This run uses the ASAP7 PDK with modified .lib files. The gates' delay, capacitance and power values were changed, so the results differ from those of the original ASAP7. The other PDK files (.lef, .gds, wire RC) are unchanged.

==> config.mk <==
export PLATFORM = asap7
export DESIGN_NAME = fifo_burst_reader
export DESIGN_NICKNAME = d
export VERILOG_FILES = /design/src/rtl/fifo_burst_reader.sv
export SDC_FILE = /design/constraint.sdc
export NUM_CORES = 1
export LEC_CHECK = 0
export BC_NLDM_LIB_FILES = /design/modified/asap7sc7p5t_AO_RVT_FF_nldm_211120.lib /design/modified/asap7sc7p5t_INVBUF_RVT_FF_nldm_220122.lib /design/modified/asap7sc7p5t_OA_RVT_FF_nldm_211120.lib /design/modified/asap7sc7p5t_SIMPLE_RVT_FF_nldm_211120.lib /design/modified/asap7sc7p5t_SEQ_RVT_FF_nldm_220123.lib
export BUFFER_PORTS_ARGS = -buffer_cell BUFx4_ASAP7_75t_R
export CORE_UTILIZATION = 55
export CORNER = BC
export CTS_BUF_LIST = BUFx2_ASAP7_75t_R BUFx4_ASAP7_75t_R BUFx8_ASAP7_75t_R
export DETAILED_ROUTE_END_ITERATION = 12
export GPL_TIMING_DRIVEN = 0
export PLACE_DENSITY = 0.8
export REMOVE_ABC_BUFFERS = 1
export SYNTH_ARGS = -nofsm -noshare
export SYNTH_HDL_FRONTEND = slang
export SYNTH_SLANG_ARGS = --single-unit
==> constraint.sdc <==
# times in ps, capacitances in fF
create_clock -name clk_i -period 788 [get_ports clk_i]
set_input_delay 118.2 -clock clk_i [delete_from_list [all_inputs] [get_ports clk_i]]
set_output_delay 118.2 -clock clk_i [all_outputs]
set_load 5 [all_outputs]
==> src/rtl/fifo_burst_reader.sv <==
// rtl/fifo_burst_reader.sv - read-domain burst master draining N words from a FIFO onto a valid/ready stream
//
// Purpose:
//   On start_i (accepted only in IDLE) reads exactly len_i good words from the
//   FIFO read port and presents them in order on a valid/ready stream.
//   A 2-entry output buffer absorbs the FIFO's 1-cycle read latency so a sink
//   holding m_ready_i high receives one word per cycle. Reads that return with
//   fifo_rd_error_i set are discarded, retried and counted (saturating).
//
// Ports:
//   clk_i            read-domain clock, posedge
//   rst_i            asynchronous active-high reset
//   start_i, len_i   burst request and length (sampled together in IDLE)
//   busy_o           high in READ and DONE
//   done_o           one-cycle pulse when the burst completes
//   fifo_rd_en_o     FIFO read enable (combinational)
//   fifo_rdata_i     FIFO read data, valid the cycle after fifo_rd_en_o
//   fifo_empty_i     FIFO empty flag
//   fifo_rd_error_i  FIFO underflow flag, aligned with fifo_rdata_i
//   m_valid_o, m_data_o, m_ready_i   output stream
//   err_cnt_o        saturating count of errored reads

module fifo_burst_reader #(
    parameter int WIDTH     = 8,
    parameter int LEN_WIDTH = 8,
    parameter int ERR_WIDTH = 8
) (
    input  logic                 clk_i,
    input  logic                 rst_i,
    input  logic                 start_i,
    input  logic [LEN_WIDTH-1:0] len_i,
    output logic                 busy_o,
    output logic                 done_o,
    output logic                 fifo_rd_en_o,
    input  logic [WIDTH-1:0]     fifo_rdata_i,
    input  logic                 fifo_empty_i,
    input  logic                 fifo_rd_error_i,
    output logic                 m_valid_o,
    output logic [WIDTH-1:0]     m_data_o,
    input  logic                 m_ready_i,
    output logic [ERR_WIDTH-1:0] err_cnt_o
);

    typedef enum logic [1:0] {
        ST_IDLE = 2'd0,
        ST_READ = 2'd1,
        ST_DONE = 2'd2
    } state_t;

    localparam logic [LEN_WIDTH-1:0] LEN_ONE  = LEN_WIDTH'(1);
    localparam logic [LEN_WIDTH-1:0] LEN_ZERO = '0;
    localparam logic [ERR_WIDTH-1:0] ERR_ONE  = ERR_WIDTH'(1);
    localparam logic [ERR_WIDTH-1:0] ERR_MAX  = '1;

    state_t               state;
    logic [LEN_WIDTH-1:0] remaining;    // good words still to be captured
    logic                 inflight;     // a read was issued last cycle
    logic [1:0]           occ;          // output buffer occupancy, 0..2
    logic [WIDTH-1:0]     buf_head;     // drives m_data_o
    logic [WIDTH-1:0]     buf_tail;

    logic                 start_accept;
    logic                 pop;
    logic                 push;
    logic                 drop;
    logic                 drained;
    logic [2:0]           committed;
    logic [LEN_WIDTH-1:0] inflight_ext;

    assign start_accept = (state == ST_IDLE) && start_i;
    assign pop          = m_valid_o && m_ready_i;
    assign push         = inflight && !fifo_rd_error_i;
    assign drop         = inflight && fifo_rd_error_i;
    assign drained      = (remaining == LEN_ZERO) && !inflight && (occ == 2'd0);
    assign inflight_ext = {{(LEN_WIDTH-1){1'b0}}, inflight};

    // Buffer slots already spoken for after this cycle: current contents plus
    // the word on its way back, minus the word leaving now. occ never goes
    // below pop, so the subtraction cannot wrap.
    assign committed = {1'b0, occ} + {2'b00, inflight} - {2'b00, pop};

    // remaining > inflight keeps the outstanding read from being over-issued:
    // remaining only drops when that read actually lands.
    assign fifo_rd_en_o = (state == ST_READ) && !fifo_empty_i &&
                          (remaining > inflight_ext) && (committed < 3'd2);

    assign m_valid_o = (occ != 2'd0);
    assign m_data_o  = buf_head;

    // Control FSM with registered busy/done.
    always_ff @(posedge clk_i or posedge rst_i) begin
        if (rst_i) begin
            state  <= ST_IDLE;
            busy_o <= 1'b0;
            done_o <= 1'b0;
        end else begin
            case (state)
                ST_IDLE: begin
                    done_o <= 1'b0;
                    if (start_i) begin
                        busy_o <= 1'b1;
                        if (len_i == LEN_ZERO) begin
                            state  <= ST_DONE;
                            done_o <= 1'b1;
                        end else begin
                            state  <= ST_READ;
                        end
                    end
                end
                ST_READ: begin
                    if (drained) begin
                        state  <= ST_DONE;
                        done_o <= 1'b1;
                    end
                end
                ST_DONE: begin
                    state  <= ST_IDLE;
                    busy_o <= 1'b0;
                    done_o <= 1'b0;
                end
                default: begin
                    state  <= ST_IDLE;
                    busy_o <= 1'b0;
                    done_o <= 1'b0;
                end
            endcase
        end
    end

    // Read tracking and error counter.
    always_ff @(posedge clk_i or posedge rst_i) begin
        if (rst_i) begin
            remaining <= '0;
            inflight  <= 1'b0;
            err_cnt_o <= '0;
        end else begin
            inflight <= fifo_rd_en_o;
            if (start_accept) begin
                remaining <= len_i;
            end else if (push) begin
                remaining <= remaining - LEN_ONE;
            end
            // Errored returns leave remaining alone so the word is re-read.
            if (drop && (err_cnt_o != ERR_MAX)) begin
                err_cnt_o <= err_cnt_o + ERR_ONE;
            end
        end
    end

    // Two-entry output buffer, head always at buf_head.
    always_ff @(posedge clk_i or posedge rst_i) begin
        if (rst_i) begin
            occ      <= 2'd0;
            buf_head <= '0;
            buf_tail <= '0;
        end else begin
            case ({push, pop})
                2'b10: begin
                    if (occ == 2'd0) begin
                        buf_head <= fifo_rdata_i;
                    end else begin
                        buf_tail <= fifo_rdata_i;
                    end
                    occ <= occ + 2'd1;
                end
                2'b01: begin
                    buf_head <= buf_tail;
                    occ      <= occ - 2'd1;
                end
                2'b11: begin
                    // Occupancy unchanged; the new word lands behind whatever
                    // remains after the head leaves.
                    if (occ == 2'd1) begin
                        buf_head <= fifo_rdata_i;
                    end else begin
                        buf_head <= buf_tail;
                        buf_tail <= fifo_rdata_i;
                    end
                end
                default: begin
                    occ <= occ;
                end
            endcase
        end
    end

endmodule
==> asap7_excerpts/config.mk <==
# Some lines of asap7/config.mk
# The design's config.mk overrides what is set with ?=.
export DONT_USE_CELLS          = *x1p*_ASAP7* *xp*_ASAP7*
export DONT_USE_CELLS          += SDF* ICG*
export PLACE_DENSITY ?= 0.60
export MIN_ROUTING_LAYER       ?= M2
export MIN_CLK_ROUTING_LAYER   ?= M4
export MAX_ROUTING_LAYER       ?= M7
==> asap7_excerpts/tech.lef <==
# Some lines of asap7/lef/asap7_tech_1x_201209.lef
LAYER M1
  TYPE ROUTING ;
  DIRECTION VERTICAL ;
  PITCH 0.036 ;
  WIDTH 0.018 ;
END M1
LAYER M2
  TYPE ROUTING ;
  DIRECTION HORIZONTAL ;
  WIDTH 0.018 ;
  PITCH 0.045 0.036 ;
END M2
LAYER M3
  TYPE ROUTING ;
  DIRECTION VERTICAL ;
  PITCH 0.036 ;
  WIDTH 0.018 ;
END M3
LAYER M4
  TYPE ROUTING ;
  DIRECTION HORIZONTAL ;
  PITCH 0.048 ;
  WIDTH 0.024 ;
END M4
LAYER M5
  TYPE ROUTING ;
  DIRECTION VERTICAL ;
  PITCH 0.048 ;
  WIDTH 0.024 ;
END M5
LAYER M6
  TYPE ROUTING ;
  DIRECTION HORIZONTAL ;
  PITCH 0.064 ;
  WIDTH 0.032 ;
END M6
LAYER M7
  TYPE ROUTING ;
  DIRECTION VERTICAL ;
  PITCH 0.064 ;
  WIDTH 0.032 ;
  TYPE ROUTING ;
  DIRECTION VERTICAL ;
END M7
# Some lines of asap7/lef/asap7sc7p5t_28_R_1x_220121a.lef
SITE asap7sc7p5t
  CLASS CORE ;
  SIZE 0.054 BY 0.270 ;
END asap7sc7p5t
==> asap7_excerpts/setRC.tcl <==
# Some lines of asap7/setRC.tcl
# kohm/um and fF/um, for estimates until the routed wires are extracted.
set_layer_rc -layer M2 -resistance 4.62311E-02 -capacitance 1.84542E-01
set_layer_rc -layer M3 -resistance 3.63251E-02 -capacitance 1.53955E-01
set_layer_rc -layer M4 -resistance 2.03083E-02 -capacitance 1.89434E-01
set_layer_rc -layer M5 -resistance 1.93005E-02 -capacitance 1.71593E-01
set_layer_rc -layer M6 -resistance 1.18619E-02 -capacitance 1.76146E-01
set_layer_rc -layer M7 -resistance 1.25311E-02 -capacitance 1.47030E-01
set_wire_rc -signal -resistance 3.23151E-02 -capacitance 1.73323E-01
set_wire_rc -clock -resistance 5.13971E-02 -capacitance 1.44549E-01
==> asap7_excerpts/modified/cells.lib <==
/* modified .lib: these are not the original PDK's values */
/* Excerpt of the modified library that the flow read. Cells: for some kinds of gate, the type with
   the most total area after synthesis (run 1). It also covers part of the worst setup path after
   layout (run 1). Some of that path's arcs have their delay table, with only the index points near
   the path's slews and loads. Further tables are examples, with their first few index points only.
   Units and nominal conditions, the same in each file, are given once. Other cells, attributes and
   tables are omitted. */
/* /design/modified/asap7sc7p5t_AO_RVT_FF_nldm_211120.lib (modified) */
library (asap7sc7p5t_AO_RVT_FF_nldm_211120) {
  delay_model : table_lookup;
  capacitive_load_unit (1,ff);
  leakage_power_unit : "1pW";
  time_unit : "1ps";
  voltage_unit : "1V";
  input_threshold_pct_fall : 50;
  input_threshold_pct_rise : 50;
  nom_voltage : 0.77;
  output_threshold_pct_fall : 50;
  output_threshold_pct_rise : 50;
  slew_lower_threshold_pct_fall : 10;
  slew_lower_threshold_pct_rise : 10;
  slew_upper_threshold_pct_fall : 90;
  slew_upper_threshold_pct_rise : 90;
  lu_table_template (delay_template_7x7_x1) {
    variable_1 : input_net_transition;
    variable_2 : total_output_net_capacitance;
  }
  cell (AOI22x1_ASAP7_75t_R) {
    area : 0.1458;
    leakage_power () {
      value : 131.292;
    }
    pin (Y) {
      direction : output;
      function : "(!A1 * !B1) + (!A1 * !B2) + (!A2 * !B1) + (!A2 * !B2)";
      timing () {
        related_pin : "A1";
        timing_sense : negative_unate;
        timing_type : combinational;
        cell_rise (delay_template_7x7_x1) {
          index_1 ("5, 10");
          index_2 ("0.72, 1.44");
          values ( \
            "10.8128, 13.1085", \
            "12.663, 14.9476" \
          );
        }
      }
    }
    pin (A1) {
      direction : input;
      capacitance : 1.36676;
      rise_capacitance : 1.36676;
      fall_capacitance : 1.34739;
    }
    pin (A2) {
      direction : input;
      capacitance : 1.52185;
      rise_capacitance : 1.52185;
      fall_capacitance : 1.52136;
    }
    pin (B1) {
      direction : input;
      capacitance : 1.25764;
      rise_capacitance : 1.2568;
      fall_capacitance : 1.25764;
    }
    pin (B2) {
      direction : input;
      capacitance : 1.42336;
      rise_capacitance : 1.4067;
      fall_capacitance : 1.42336;
    }
  }
}
/* /design/modified/asap7sc7p5t_INVBUF_RVT_FF_nldm_220122.lib (modified) */
library (asap7sc7p5t_INVBUF_RVT_FF_nldm_211120) {
  lu_table_template (delay_template_7x7_x1) {
    variable_1 : input_net_transition;
    variable_2 : total_output_net_capacitance;
  }
  cell (BUFx2_ASAP7_75t_R) {
    area : 0.0729;
    leakage_power () {
      value : 51.3174;
    }
    pin (Y) {
      direction : output;
      function : "A";
    }
    pin (A) {
      direction : input;
      capacitance : 0.594353;
      rise_capacitance : 0.594353;
      fall_capacitance : 0.594007;
    }
  }
  cell (BUFx4_ASAP7_75t_R) {
    area : 0.10206;
    pin (Y) {
      direction : output;
      function : "A";
      timing () {
        related_pin : "A";
        timing_sense : positive_unate;
        timing_type : combinational;
        cell_rise (delay_template_7x7_x1) {
          index_1 ("10, 20, 40");
          index_2 ("2.88, 5.76, 11.52");
          values ( \
            "21.2473, 24.2243, 29.1715", \
            "24.6442, 27.5274, 32.4163", \
            "30.2892, 33.2188, 38.1522" \
          );
        }
      }
    }
    pin (A) {
      direction : input;
      capacitance : 0.599425;
      rise_capacitance : 0.599425;
      fall_capacitance : 0.598934;
    }
  }
  cell (INVx1_ASAP7_75t_R) {
    area : 0.04374;
    leakage_power () {
      value : 19.5697;
    }
    pin (Y) {
      direction : output;
      function : "!A";
      timing () {
        related_pin : "A";
        timing_sense : negative_unate;
        timing_type : combinational;
        cell_rise (delay_template_7x7_x1) {
          index_1 ("10, 20");
          index_2 ("1.44, 2.88");
          values ( \
            "16.229, 23.2882", \
            "21.376, 29.7375" \
          );
        }
        cell_fall (delay_template_7x7_x1) {
          index_1 ("80, 160, 320");
          index_2 ("1.44, 2.88, 5.76");
          values ( \
            "30.5712, 44.4389, 65.9098", \
            "38.1191, 56.7264, 84.8108", \
            "45.7962, 70.7612, 109.119" \
          );
        }
      }
    }
    pin (A) {
      direction : input;
      capacitance : 0.731576;
      rise_capacitance : 0.731535;
      fall_capacitance : 0.731576;
    }
  }
}
/* /design/modified/asap7sc7p5t_OA_RVT_FF_nldm_211120.lib (modified) */
library (asap7sc7p5t_OA_RVT_FF_nldm_211120) {
  lu_table_template (delay_template_7x7_x1) {
    variable_1 : input_net_transition;
    variable_2 : total_output_net_capacitance;
  }
  power_lut_template (power_template_7x7_x1) {
    variable_1 : input_transition_time;
    variable_2 : total_output_net_capacitance;
  }
  cell (OA211x2_ASAP7_75t_R) {
    area : 0.11664;
    pin (Y) {
      direction : output;
      function : "(A1 * B * C) + (A2 * B * C)";
      timing () {
        related_pin : "A1";
        timing_sense : positive_unate;
        timing_type : combinational;
        cell_fall (delay_template_7x7_x1) {
          index_1 ("40, 80, 160");
          index_2 ("1.44, 2.88");
          values ( \
            "52.7425, 57.7881", \
            "63.96, 69.2221", \
            "81.0443, 86.6646" \
          );
        }
      }
    }
    pin (A1) {
      direction : input;
      capacitance : 0.627753;
      rise_capacitance : 0.622501;
      fall_capacitance : 0.627753;
    }
    pin (A2) {
      direction : input;
      capacitance : 0.661686;
      rise_capacitance : 0.661278;
      fall_capacitance : 0.661686;
    }
    pin (B) {
      direction : input;
      capacitance : 0.50694;
      rise_capacitance : 0.50694;
      fall_capacitance : 0.499138;
    }
    pin (C) {
      direction : input;
      capacitance : 0.518823;
      rise_capacitance : 0.518823;
      fall_capacitance : 0.509405;
    }
  }
  cell (OA21x2_ASAP7_75t_R) {
    area : 0.10206;
    leakage_power () {
      value : 118.393;
    }
    pin (Y) {
      direction : output;
      function : "(A1 * B) + (A2 * B)";
      internal_power () {
        related_pin : "B";
        when : "(!A1 * A2)";
        rise_power (power_template_7x7_x1) {
          index_1 ("5, 10, 20");
          index_2 ("1.44, 2.88");
          values ( \
            "0.185724, 0.194319", \
            "0.180677, 0.188702", \
            "0.176609, 0.182351" \
          );
        }
      }
    }
    pin (A1) {
      direction : input;
      capacitance : 0.717294;
      rise_capacitance : 0.707739;
      fall_capacitance : 0.717294;
    }
    pin (A2) {
      direction : input;
      capacitance : 0.752248;
      rise_capacitance : 0.752248;
      fall_capacitance : 0.752168;
    }
    pin (B) {
      direction : input;
      capacitance : 0.738132;
      rise_capacitance : 0.738132;
      fall_capacitance : 0.729932;
    }
  }
}
/* /design/modified/asap7sc7p5t_SIMPLE_RVT_FF_nldm_211120.lib (modified) */
library (asap7sc7p5t_SIMPLE_RVT_FF_nldm_250407) {
  lu_table_template (delay_template_7x7) {
    variable_1 : input_net_transition;
    variable_2 : total_output_net_capacitance;
  }
  power_lut_template (power_template_7x7) {
    variable_1 : input_transition_time;
    variable_2 : total_output_net_capacitance;
  }
  cell (AND2x2_ASAP7_75t_R) {
    area : 0.08748;
    cell_leakage_power : 74.9394;
    leakage_power () {
      value : 74.9394;
    }
    pin (Y) {
      direction : output;
      function : "(A * B)";
      timing () {
        related_pin : "A";
        timing_sense : positive_unate;
        timing_type : combinational;
        cell_rise (delay_template_7x7) {
          index_1 ("5, 10, 20");
          index_2 ("1.44, 2.88");
          values ( \
            "16.7122, 19.5738", \
            "17.8277, 20.6866", \
            "19.8184, 22.6925" \
          );
        }
      }
    }
    pin (A) {
      direction : input;
      capacitance : 0.503319;
      rise_capacitance : 0.503319;
      fall_capacitance : 0.49327;
    }
    pin (B) {
      direction : input;
      capacitance : 0.51354;
      rise_capacitance : 0.512764;
      fall_capacitance : 0.51354;
    }
  }
  cell (NAND2x1_ASAP7_75t_R) {
    area : 0.08748;
    cell_leakage_power : 59.8787;
    leakage_power () {
      value : 59.8787;
    }
    pin (Y) {
      direction : output;
      function : "(!A) + (!B)";
      timing () {
        related_pin : "A";
        timing_sense : negative_unate;
        timing_type : combinational;
        cell_rise (delay_template_7x7) {
          index_1 ("5, 10, 20");
          index_2 ("0.72, 1.44");
          values ( \
            "13.4936, 16.9775", \
            "16.3455, 19.8503", \
            "21.3921, 25.5622" \
          );
        }
      }
    }
    pin (A) {
      direction : input;
      capacitance : 0.971082;
      rise_capacitance : 0.971082;
      fall_capacitance : 0.940779;
    }
    pin (B) {
      direction : input;
      capacitance : 0.972495;
      rise_capacitance : 0.971046;
      fall_capacitance : 0.972495;
    }
  }
  cell (NOR2x1_ASAP7_75t_R) {
    area : 0.08748;
    cell_leakage_power : 23.8539;
    leakage_power () {
      value : 23.8539;
    }
    pin (Y) {
      direction : output;
      function : "(!A * !B)";
      timing () {
        related_pin : "A";
        timing_sense : negative_unate;
        timing_type : combinational;
        cell_rise (delay_template_7x7) {
          index_1 ("5, 10");
          index_2 ("0.72, 1.44, 2.88");
          values ( \
            "8.92376, 11.4083, 16.2677", \
            "10.5267, 13.0905, 17.9742" \
          );
        }
      }
    }
    pin (A) {
      direction : input;
      capacitance : 1.15481;
      rise_capacitance : 1.11592;
      fall_capacitance : 1.15481;
    }
    pin (B) {
      direction : input;
      capacitance : 1.17044;
      rise_capacitance : 1.17044;
      fall_capacitance : 1.16836;
    }
  }
  cell (OR2x2_ASAP7_75t_R) {
    area : 0.08748;
    cell_leakage_power : 56.6035;
    leakage_power () {
      value : 56.6035;
    }
    pin (Y) {
      direction : output;
      function : "(A) + (B)";
    }
    pin (A) {
      direction : input;
      capacitance : 0.48226;
      rise_capacitance : 0.471669;
      fall_capacitance : 0.48226;
    }
    pin (B) {
      direction : input;
      capacitance : 0.480515;
      rise_capacitance : 0.480515;
      fall_capacitance : 0.480036;
    }
  }
  cell (OR4x1_ASAP7_75t_R) {
    area : 0.10206;
    pin (Y) {
      direction : output;
      function : "(A) + (B) + (C) + (D)";
      timing () {
        related_pin : "C";
        timing_sense : positive_unate;
        timing_type : combinational;
        cell_fall (delay_template_7x7) {
          index_1 ("10, 20");
          index_2 ("0.72, 1.44");
          values ( \
            "30.0491, 33.3773", \
            "32.0988, 35.4228" \
          );
        }
      }
    }
    pin (A) {
      direction : input;
      capacitance : 0.551821;
      rise_capacitance : 0.551821;
      fall_capacitance : 0.550519;
    }
    pin (B) {
      direction : input;
      capacitance : 0.515462;
      rise_capacitance : 0.505801;
      fall_capacitance : 0.515462;
    }
    pin (C) {
      direction : input;
      capacitance : 0.514361;
      rise_capacitance : 0.503719;
      fall_capacitance : 0.514361;
    }
    pin (D) {
      direction : input;
      capacitance : 0.529572;
      rise_capacitance : 0.518003;
      fall_capacitance : 0.529572;
    }
  }
  cell (TIEHIx1_ASAP7_75t_R) {
    area : 0.04374;
    cell_leakage_power : 0.631338;
    leakage_power () {
      value : 0.631338;
    }
    pin (H) {
      direction : output;
      function : "1";
    }
  }
  cell (XNOR2x2_ASAP7_75t_R) {
    area : 0.16038;
    cell_leakage_power : 135.841;
    leakage_power () {
      value : 135.841;
    }
    pin (Y) {
      direction : output;
      function : "(A * B) + (!A * !B)";
      timing () {
        related_pin : "A";
        timing_sense : non_unate;
        timing_type : combinational;
        cell_rise (delay_template_7x7) {
          index_1 ("5, 10");
          index_2 ("1.44, 2.88");
          values ( \
            "24.0529, 26.6831", \
            "25.3932, 28.0297" \
          );
        }
      }
      internal_power () {
        related_pin : "B";
        rise_power (power_template_7x7) {
          index_1 ("5, 10");
          index_2 ("1.44, 2.88");
          values ( \
            "1.1147, 1.13229", \
            "1.10405, 1.12059" \
          );
        }
      }
    }
    pin (A) {
      direction : input;
      capacitance : 0.941549;
      rise_capacitance : 0.935972;
      fall_capacitance : 0.941549;
    }
    pin (B) {
      direction : input;
      capacitance : 0.882476;
      rise_capacitance : 0.882476;
      fall_capacitance : 0.798849;
    }
  }
}
/* /design/modified/asap7sc7p5t_SEQ_RVT_FF_nldm_220123.lib (modified) */
library (asap7sc7p5t_SEQ_RVT_FF_nldm_220123) {
  lu_table_template (delay_template_7x7) {
    variable_1 : input_net_transition;
    variable_2 : total_output_net_capacitance;
  }
  power_lut_template (passive_power_template_7x1) {
    variable_1 : input_transition_time;
  }
  cell (DFFASRHQNx1_ASAP7_75t_R) {
    area : 0.37908;
    leakage_power () {
      value : 133.47;
    }
    pin (QN) {
      direction : output;
      function : "IQN";
      timing () {
        related_pin : "CLK";
        timing_sense : non_unate;
        timing_type : rising_edge;
        cell_rise (delay_template_7x7) {
          index_1 ("10, 20, 40");
          index_2 ("5.76, 11.52");
          values ( \
            "99.4913, 128.036", \
            "104.181, 132.715", \
            "110.976, 139.498" \
          );
        }
      }
    }
    pin (CLK) {
      direction : input;
      capacitance : 0.598751;
      rise_capacitance : 0.598751;
      fall_capacitance : 0.59852;
      internal_power () {
        when : "(!D * !RESETN * !SETN * !QN)";
        rise_power (passive_power_template_7x1) {
          index_1 ("5, 10, 20");
          values ( \
            "0.357915, 0.352736, 0.34772" \
          );
        }
      }
    }
    pin (D) {
      direction : input;
      capacitance : 0.741881;
      rise_capacitance : 0.741881;
      fall_capacitance : 0.738408;
    }
    pin (RESETN) {
      direction : input;
      capacitance : 0.955462;
      rise_capacitance : 0.955462;
      fall_capacitance : 0.952361;
    }
    pin (SETN) {
      direction : input;
      capacitance : 1.38571;
      rise_capacitance : 1.38291;
      fall_capacitance : 1.38571;
    }
    ff (IQN,IQNN) {
      clear : "!SETN";
      clocked_on : "CLK";
      next_state : "!D";
      preset : "!RESETN";
    }
  }
}
The following results are with the modified .lib, not the original.
; Use of the excerpt's cells after synthesis (run 1)
[synth_cells_by_type]
columns = cell_type, n, total_area_um2
row1 = DFFASRHQNx1, 39, 14.784
row2 = XNOR2x2, 11, 1.764
row3 = OA21x2, 14, 1.429
row4 = AOI22x1, 9, 1.312
row5 = INVx1, 30, 1.312
row6 = NAND2x1, 15, 1.312
row7 = OR2x2, 13, 1.137
row8 = AND2x2, 9, 0.787
row9 = BUFx2, 9, 0.656
row10 = OR4x1, 6, 0.612
row11 = OA211x2, 4, 0.467
row12 = NOR2x1, 5, 0.437
row13 = TIEHIx1, 1, 0.044
row14 = other types (11), 46, 4.709
row15 = all cells, 211, 30.764

; Worst setup path after layout (run 1), arc by arc
; Loads are pin plus wire capacitance. Wire resistance can move a delay away from a plain table lookup.
[layout_path_start]
path_kind = register -> output
launch_clk_at_ps = 43.3
[layout_arcs]
columns = cell_type, pins, edges, wire_delay_in_ps, in_slew_ps, fanout, output_load_fF, arc_delay_ps
row1 = DFFASRHQNx1, CLK->QN, rise->rise, 0.0, 31.8, 9, 7.06, 114.3
row2 = INVx1, A->Y, rise->fall, 0.5, 90.8, 2, 1.47, 31.8
row3 = OA211x2, A1->Y, fall->fall, 0.1, 43.8, 1, 0.58, 50.8
row4 = OR4x1, C->Y, fall->fall, 0.0, 17.8, 1, 0.76, 31.8
row5 = INVx1, A->Y, fall->rise, 0.1, 12.2, 2, 1.54, 17.8
row6 = BUFx4, A->Y, rise->rise, 0.1, 22.9, 1, 5.10, 27.5
[layout_capture]
arrival_ps = 318.6
required_ps = 669.8
path_slack_ps = 351.2

The following results are with the modified .lib, not the original.
==> flow_summary.json, run 1 <==
{
  "first_iter_violations": 25,
  "min_path_type": "register to register",
  "drc": 0,
  "maxSlewViolCount": 0,
  "avgSynthCellArea_um2": 0.146,
  "clock_latency_ps": 43,
  "drv_cap": 0,
  "portBuffers": 41,
  "status": "complete, no violations",
  "die_h_um": 9.48,
  "drtAntennaViolNets": 0,
  "place.gp.congestion": 0.525,
  "coreArea_um2": 54.3,
  "ys_seq_area_frac": 0.481,
  "synth_largest_area_cell": "DFFASRHQNx1",
  "synth_ff_type": "DFFASRHQNx1",
  "postSynthCellCount": 211,
  "final.period_utilization": 0.554,
  "cp_max_fo": 9,
  "cts_tree": "done",
  "clockBufferDepth": 2,
  "dieWidth_um": 9.48,
  "async_flop_share": 1.00,
  "hold_slack_ps": 67.8,
  "path_cells": "INVx1, OA211x2, OR4x1, INVx1, BUFx4",
  "netlist.area_leader.share": 0.481,
  "yosys-top-cells-count": "39 x DFFASRHQNx1, 30 x INVx1, 15 x NAND2x1, 14 x OA21x2",
  "grt_pass1_wl_um": 855,
  "postCtsSetupBuffers": 0,
  "routedWlPerCell_um": 1.45,
  "vias_per_cell": 6.26,
  "max_freq_mhz": 2290,
  "peakVddDrop_uv": 1810,
  "synth_comb_area_leader": "simple AND/OR/NAND/NOR gates",
  "grt_max_degree": 22,
  "ys_warn_count": 1,
  "synthSimpleGateAreaFrac": 0.206,
  "cts_max_level": 2,
  "ff2ff_setup_slack_ps": 451,
  "cts-resized-gates": 0,
  "hpwl_um": 381,
  "slew-limit-headroom": 0.369,
  "setup-violations-final": 0,
  "critical_path.max_stage_delay_ps": 114,
  "worstMarginPinSlew_ps": 202,
  "synth.most_common_cell": "DFFASRHQNx1",
  "grt.overflow.total": 0,
  "synth_compound_area_frac": 0.183,
  "yosysUniqueCellTypes": 24,
  "ys_seq_elements": 39,
  "hold_buffers": 0,
  "wl_m3_um": 252,
  "synth_xor_area_frac": 0.0573,
  "grtUsageTotal": 0.0729,
  "rsz0062_at_grt": "false",
  "start_kind": "register",
  "wl_um": 497,
  "synth_adder_area_share": 0,
  "cts-root-buf": "BUFx2",
  "grt_pass1_vias": 2007,
  "critPathKind": "register to output port",
  "clock-sinks": 39,
  "nets": 309,
  "end_kind": "output port",
  "wl_m2_um": 173,
  "hold_viol": 0,
  "start_util": 0.566,
  "synth_area_um2": 30.8,
  "tns_ps": 0,
  "first_pass_iters": 2,
  "dieArea_um2": 89.8,
  "ios": 42,
  "p_leak_nw": 14.5,
  "pwr_density_cell_nw_per_um2": 10600,
  "required_ps": 670,
  "path_clk_slew_ps": 32,
  "cts_made_buffers": 5,
  "slowest_stage": "DFFASRHQNx1",
  "drive_gt1_frac": 0.358,
  "vias": 2142,
  "syn2layout_area_growth_pct": 24.2,
  "crit_path_frequent_cell": "INVx1",
  "worstPathArrival_ps": 319,
  "whs_path_depth": 1,
  "rr_worst_depth": 4,
  "routed-wl-m4_um": 51,
  "diodes": 0,
  "finClkSkew_ps": 4.08,
  "rows": 27,
  "min_period_ps": 437,
  "synth_area_leaders": "DFFASRHQNx1 48%, XNOR2x2 5.7%, OA21x2 4.6%"
}
cell type report:
class	count	area [um^2]
flip-flops and latches	39	14.8
clock inverters	2	0.117
repair buffers	42	4.51
multi-input cells	130	13.7
well taps	54	1.57
fillers	298	16.1
inverters	30	1.33
clock buffers	6	0.467
tie cells	39	1.71
state kept, by name, summed over array words and instances (netlist names):
register / flops
occ: 2
done_o: 1
buf_tail: 8
state: 2
busy_o: 1
m_data_o: 8
inflight: 1
err_cnt_o: 8
remaining: 8
stage by stage:
stage,power (mW),utilization,area [um^2],instances,setup slack [ps]
finish,0.405,0.703,38.2,342,351
global route,0.419,0.703,38.2,342,335
CTS,0.406,0.703,38.2,342,350
detailed placement,0.368,0.693,37.6,334,408
global placement,0.366,0.687,37.3,333,408
floorplan,0.319,-,31.5,238,429
cells by family after synthesis:
kind of cell    after synthesis
simple gates                 68
buf+inv                      41
xor+xnor                     11
compound gates               51
other cells                   1
flops                        39
critical path: cells and delay by family, from the launching register on:
| family | cells | cell delay (ps) |
|---|---|---|
| simple gates | 1 | 32 |
| flops | 1 | 114 |
| compound gates | 1 | 51 |
| buf+inv | 3 | 77 |
where the power goes:
group	total, mW	internal, mW	switching (mW)
Clock	0.0399	0.0126	0.0273
Combinational	0.200	0.102	0.0979
Sequential	0.165	0.132	0.0335
worst paths after layout:
kind	start	endpoint
max reg2reg	occ[1]	m_data_o[6]
min	done_o	done_o
max	inflight	fifo_rd_en_o
max in group asynchronous	rst_i	buf_tail[5]
min reg2reg	done_o	done_o
min in group asynchronous	rst_i	m_data_o[3]
per-layer routing:
layer  GRT usage  share of wire
M2         0.152           0.35
M3         0.152           0.51
M4        0.0278           0.10
M5        0.0246          0.040
M6             0              0
M7             0              0
cells in the final DEF, fill, tap and decap left out, drive strengths merged, types with 5 or more instances in the layout:
cell        n
AND2        9
AND3        7
AO21       13
AO32        7
AOI22       9
BUF        48
DFFASRHQN  39
INV        32
NAND2      16
NOR2        5
OA21       14
OR2        13
OR4         6
TIEHI      39
XNOR2      11
Power figures use the tool's default switching activity.
==> run 2: changes to the inputs <==
--- a/config.mk
+++ b/config.mk
@@ -7,12 +7,12 @@
 export LEC_CHECK = 0
 export BC_NLDM_LIB_FILES = /design/modified/asap7sc7p5t_AO_RVT_FF_nldm_211120.lib /design/modified/asap7sc7p5t_INVBUF_RVT_FF_nldm_220122.lib /design/modified/asap7sc7p5t_OA_RVT_FF_nldm_211120.lib /design/modified/asap7sc7p5t_SIMPLE_RVT_FF_nldm_211120.lib /design/modified/asap7sc7p5t_SEQ_RVT_FF_nldm_220123.lib
 export BUFFER_PORTS_ARGS = -buffer_cell BUFx4_ASAP7_75t_R
-export CORE_UTILIZATION = 55
+export CORE_UTILIZATION = 52
 export CORNER = BC
 export CTS_BUF_LIST = BUFx2_ASAP7_75t_R BUFx4_ASAP7_75t_R BUFx8_ASAP7_75t_R
 export DETAILED_ROUTE_END_ITERATION = 12
 export GPL_TIMING_DRIVEN = 0
-export PLACE_DENSITY = 0.8
+export PLACE_DENSITY = 0.79
 export REMOVE_ABC_BUFFERS = 1
 export SYNTH_ARGS = -nofsm -noshare
 export SYNTH_HDL_FRONTEND = slang
==> constraint.sdc (replaced) <==
# times in ps, capacitances in fF
create_clock -name clk_i -period 380 [get_ports clk_i]
set_input_delay 57 -clock clk_i [delete_from_list [all_inputs] [get_ports clk_i]]
set_output_delay 57 -clock clk_i [all_outputs]
set_load 5 [all_outputs]
The following results are with the modified .lib, not the original.
==> flow_summary.json, run 2 (synthesized netlist as in run 1, its figures left out) <==
{
  "hpwl_um": 380,
  "hold_buffers": 0,
  "dieWidth_um": 9.69,
  "fillers": 319,
  "tns_ps": 0,
  "first_iter_violations": 60,
  "first_pass_iters": 2,
  "vias": 2091,
  "max_freq_mhz": 2750,
  "dieArea_um2": 93.9,
  "cts_tree": "done",
  "path_clk_slew_ps": 33,
  "pwr-share-seq": 0.405,
  "vias_per_cell": 6.04,
  "grt_pass1_vias": 2003,
  "wl_um": 484,
  "worstPathArrival_ps": 307,
  "place.gp.congestion": 0.529,
  "maxSlewViolCount": 0,
  "cts_made_buffers": 5,
  "rsz0062_at_grt": "false",
  "combPwrFrac": 0.498,
  "fin_ws_ps": 15.8,
  "min_path_type": "primary input to async pin",
  "place_area_um2": 37.7,
  "pre_cts_ws_ps": 56.6,
  "die_h_um": 9.69,
  "slew-limit-headroom": 0.381,
  "start_kind": "register",
  "diodes": 0,
  "cts_max_level": 2,
  "drive_gt1_frac": 0.362,
  "rows": 28,
  "hold_viol": 0,
  "final_common_cell": "BUFx4",
  "routedWlPerCell_um": 1.40,
  "clock-sinks": 39,
  "p_leak_nw": 14.5,
  "required_ps": 323,
  "drtAntennaViolNets": 0,
  "drc": 0,
  "clockBufferDepth": 2,
  "grt_pass1_wl_um": 843,
  "status": "complete, no violations",
  "final.period_utilization": 0.958,
  "peakVddDrop_uv": 3700,
  "cp_max_fo": 10,
  "grt_max_degree": 18,
  "nets": 311,
  "grtUsageTotal": 0.0665,
  "start_util": 0.534,
  "final_area_um2": 38.4,
  "grt.overflow.total": 0,
  "swShare": 0.393,
  "end_kind": "output port",
  "clock_latency_ps": 45,
  "drv_cap": 0,
  "p_clk_frac": 0.097,
  "min_period_ps": 364,
  "setup-violations-final": 0,
  "p_int_uw": 509,
  "finalPower_uw": 839,
  "switchingPower_uw": 330,
  "critPathKind": "register to output port",
  "seqCellArea_um2": 14.8,
  "ios": 42,
  "worstMarginPinSlew_ps": 198,
  "layout_common_cells": "41 x BUFx4, 39 x DFFASRHQNx1, 39 x TIEHIx1",
  "coreArea_um2": 57.6,
  "cts-resized-gates": 0,
  "postCtsSetupBuffers": 0,
  "hold_slack_ps": 12.6,
  "syn2layout_area_growth_pct": 24.8,
  "finClkSkew_ps": 4.31,
  "cts-root-buf": "BUFx2",
  "multi_input_area_um2": 13.7,
  "portBuffers": 41,
  "pwr_density_cell_nw_per_um2": 21800
}
-- run 2: cell type report --
| cell class | instances | area share |
|---|---|---|
| tap | 56 | 0.0425 |
| tie | 39 | 0.0444 |
| sequential | 39 | 0.385 |
| clock buffer | 5 | 0.00949 |
| multi-input combinational | 130 | 0.358 |
| clock inverter | 3 | 0.00532 |
| inverter | 30 | 0.0345 |
| timing repair buffer | 44 | 0.121 |
-- run 2: through the flow --
step / instances / utilization
after floorplan: 238 / -
after global placement: 335 / 0.649
after detailed placement: 337 / 0.656
after CTS: 345 / 0.666
after global routing: 346 / 0.667
final: 346 / 0.667
-- run 2: worst paths after layout --
kind | start | endpoint | slack (ps) | cells past startpoint
worst max-delay path | remaining[0] | fifo_rd_en_o | 16 | 4
worst min-delay path | rst_i | m_data_o[1] | 13 | 2
worst max register to register | occ[1] | m_data_o[6] | 48 | 4
worst min register to register | done_o | done_o | 69 | 1
max in group asynchronous | rst_i | remaining[2] | 294 | 3
min in group clk_i | fifo_empty_i | inflight | 26 | 3
-- run 2: critical path, stage by stage, from the launching register on --
cell         delay (ps)
DFFASRHQNx1         114
OA211x2              69
OR4x1                32
INVx1                18
BUFx4                28
-- run 2: metal layers --
layer	wire length [um]	up-vias	track usage
M1	-	833	-
M2	194	1136	0.147
M3	234	98	0.132
M4	35	24	0.0236
M5	19	0	0.0237
M6	0	0	0
M7	0	-	0
-- run 2: power groups by stage --
stage / sequential (mW) / combinational, mW / clock (mW)
finish: 0.340 / 0.418 / 0.0812
global route: 0.344 / 0.436 / 0.0878
CTS: 0.342 / 0.416 / 0.0831
detailed placement: 0.348 / 0.414 / 0
global placement: 0.348 / 0.410 / 0
floorplan: 0.341 / 0.321 / 0
==> run 3: changes to the inputs <==
--- a/config.mk
+++ b/config.mk
@@ -13,6 +13,7 @@
 export DETAILED_ROUTE_END_ITERATION = 12
 export GPL_TIMING_DRIVEN = 0
 export PLACE_DENSITY = 0.79
+export RECOVER_POWER = 50
 export REMOVE_ABC_BUFFERS = 1
 export SYNTH_ARGS = -nofsm -noshare
 export SYNTH_HDL_FRONTEND = slang
The following results are with the modified .lib, not the original.
==> flow_summary.json, run 3 (synthesized netlist as in run 1, its figures left out) <==
{
  "status": "complete, no violations",
  "grt.overflow.total": 0,
  "drc": 0,
  "clock_latency_ps": 45,
  "wl_m2_um": 194,
  "vias": 2097,
  "syn2layout_area_growth_pct": 24.0,
  "p_leak_nw": 14.3,
  "drtAntennaViolNets": 0,
  "first_pass_iters": 2,
  "grt_pass1_wl_um": 843,
  "coreArea_um2": 57.6,
  "nets": 311,
  "final_area_um2": 38.1,
  "min_path_type": "primary input to register",
  "cts_tree": "done",
  "min_period_ps": 364,
  "grtUsageTotal": 0.0665,
  "cts_max_level": 2,
  "end_kind": "output port",
  "slew-limit-headroom": 0.381,
  "pwr_density_cell_nw_per_um2": 22000,
  "wl_m3_um": 235,
  "wl_um": 485,
  "vias_per_cell": 6.06,
  "required_ps": 323,
  "final_common_cell": "BUFx4",
  "clock-sinks": 39,
  "dieWidth_um": 9.69,
  "postCtsSetupBuffers": 0,
  "hold_slack_ps": 25.8,
  "grt_pass1_vias": 2003,
  "die_h_um": 9.69,
  "cp_max_fo": 10,
  "rows": 28,
  "routedWlPerCell_um": 1.40,
  "finClkSkew_ps": 4.31,
  "max_freq_mhz": 2750,
  "cts_made_buffers": 5,
  "critPathKind": "register to output port",
  "clockBufferDepth": 2,
  "fillers": 325,
  "cts-resized-gates": 0,
  "worstMarginPinSlew_ps": 198,
  "first_iter_violations": 66,
  "grt_max_degree": 18,
  "hold_buffers": 0,
  "critical_path.max_stage_delay_ps": 114,
  "final.period_utilization": 0.958,
  "rsz0062_at_grt": "false",
  "path_clk_slew_ps": 33,
  "portBuffers": 41,
  "routed-wl-m4_um": 35,
  "layout_common_cells": "41 x BUFx4, 39 x DFFASRHQNx1, 39 x TIEHIx1",
  "drive_gt1_frac": 0.359,
  "maxSlewViolCount": 0,
  "hold_viol": 0,
  "diodes": 0,
  "worstPathArrival_ps": 307,
  "place.gp.congestion": 0.529,
  "place_area_um2": 37.7,
  "path_cells": "OA211x2, OR4x1, INVx1, BUFx4",
  "start_util": 0.534,
  "rr_worst_depth": 4,
  "tns_ps": 0,
  "ios": 42,
  "dieArea_um2": 93.9,
  "hpwl_um": 380,
  "setup-violations-final": 0,
  "peakVddDrop_uv": 3750,
  "drv_cap": 0,
  "slowest_stage": "DFFASRHQNx1",
  "cts-root-buf": "BUFx2",
  "start_kind": "register",
  "whs_path_depth": 3
}
run 3: final timing paths:
| kind | from | endpoint | slack, ps |
|---|---|---|---|
| worst max-delay path | remaining[0] | fifo_rd_en_o | 16 |
| worst min-delay path | fifo_empty_i | inflight | 26 |
| worst max register to register | occ[1] | m_data_o[6] | 48 |
| worst min register to register | done_o | done_o | 69 |
| max in group asynchronous | rst_i | remaining[2] | 255 |
| min in group asynchronous | rst_i | m_data_o[1] | 28 |
run 3: cell type report:
cell class,instances,area [um^2],area share
flip-flops and latches,39,14.8,0.388
multi-input cells,130,13.7,0.360
repair buffers,44,4.40,0.115
tie cells,39,1.71,0.0447
well taps,56,1.63,0.0428
inverters,30,1.31,0.0344
clock buffers,5,0.365,0.00956
clock inverters,3,0.204,0.00535
run 3: report_power, final:
part	switching (mW)	internal, mW	total, mW
combinational	0.205	0.211	0.416
sequential	0.0664	0.274	0.340
clock	0.0586	0.0226	0.0812
total	0.330	0.507	0.837
run 3: metrics by stage:
stage               total power [mW]  cells  utilization  setup WS, ps
CTS                            0.842    345        0.666          3.09
finish                         0.837    346        0.663          15.8
global route                   0.867    346        0.663          4.40
floorplan                      0.662    238            -          55.1
global placement               0.758    335        0.649          57.6
detailed placement             0.763    337        0.656          56.6
run 3: critical path: cells and delay by family, from the launching register on:
family / cells / cell delay (ps)
simple gates: 1 / 32
buf+inv: 2 / 46
compound gates: 1 / 69
flops: 1 / 114
run 3: layer usage:
layer | vias up | share of wire | track usage
M3 | 99 | 0.48 | 0.132
M7 | - | 0 | 0
M5 | 0 | 0.039 | 0.0237
M1 | 833 | - | -
M2 | 1141 | 0.40 | 0.147
M4 | 24 | 0.072 | 0.0236
M6 | 0 | 0 | 0
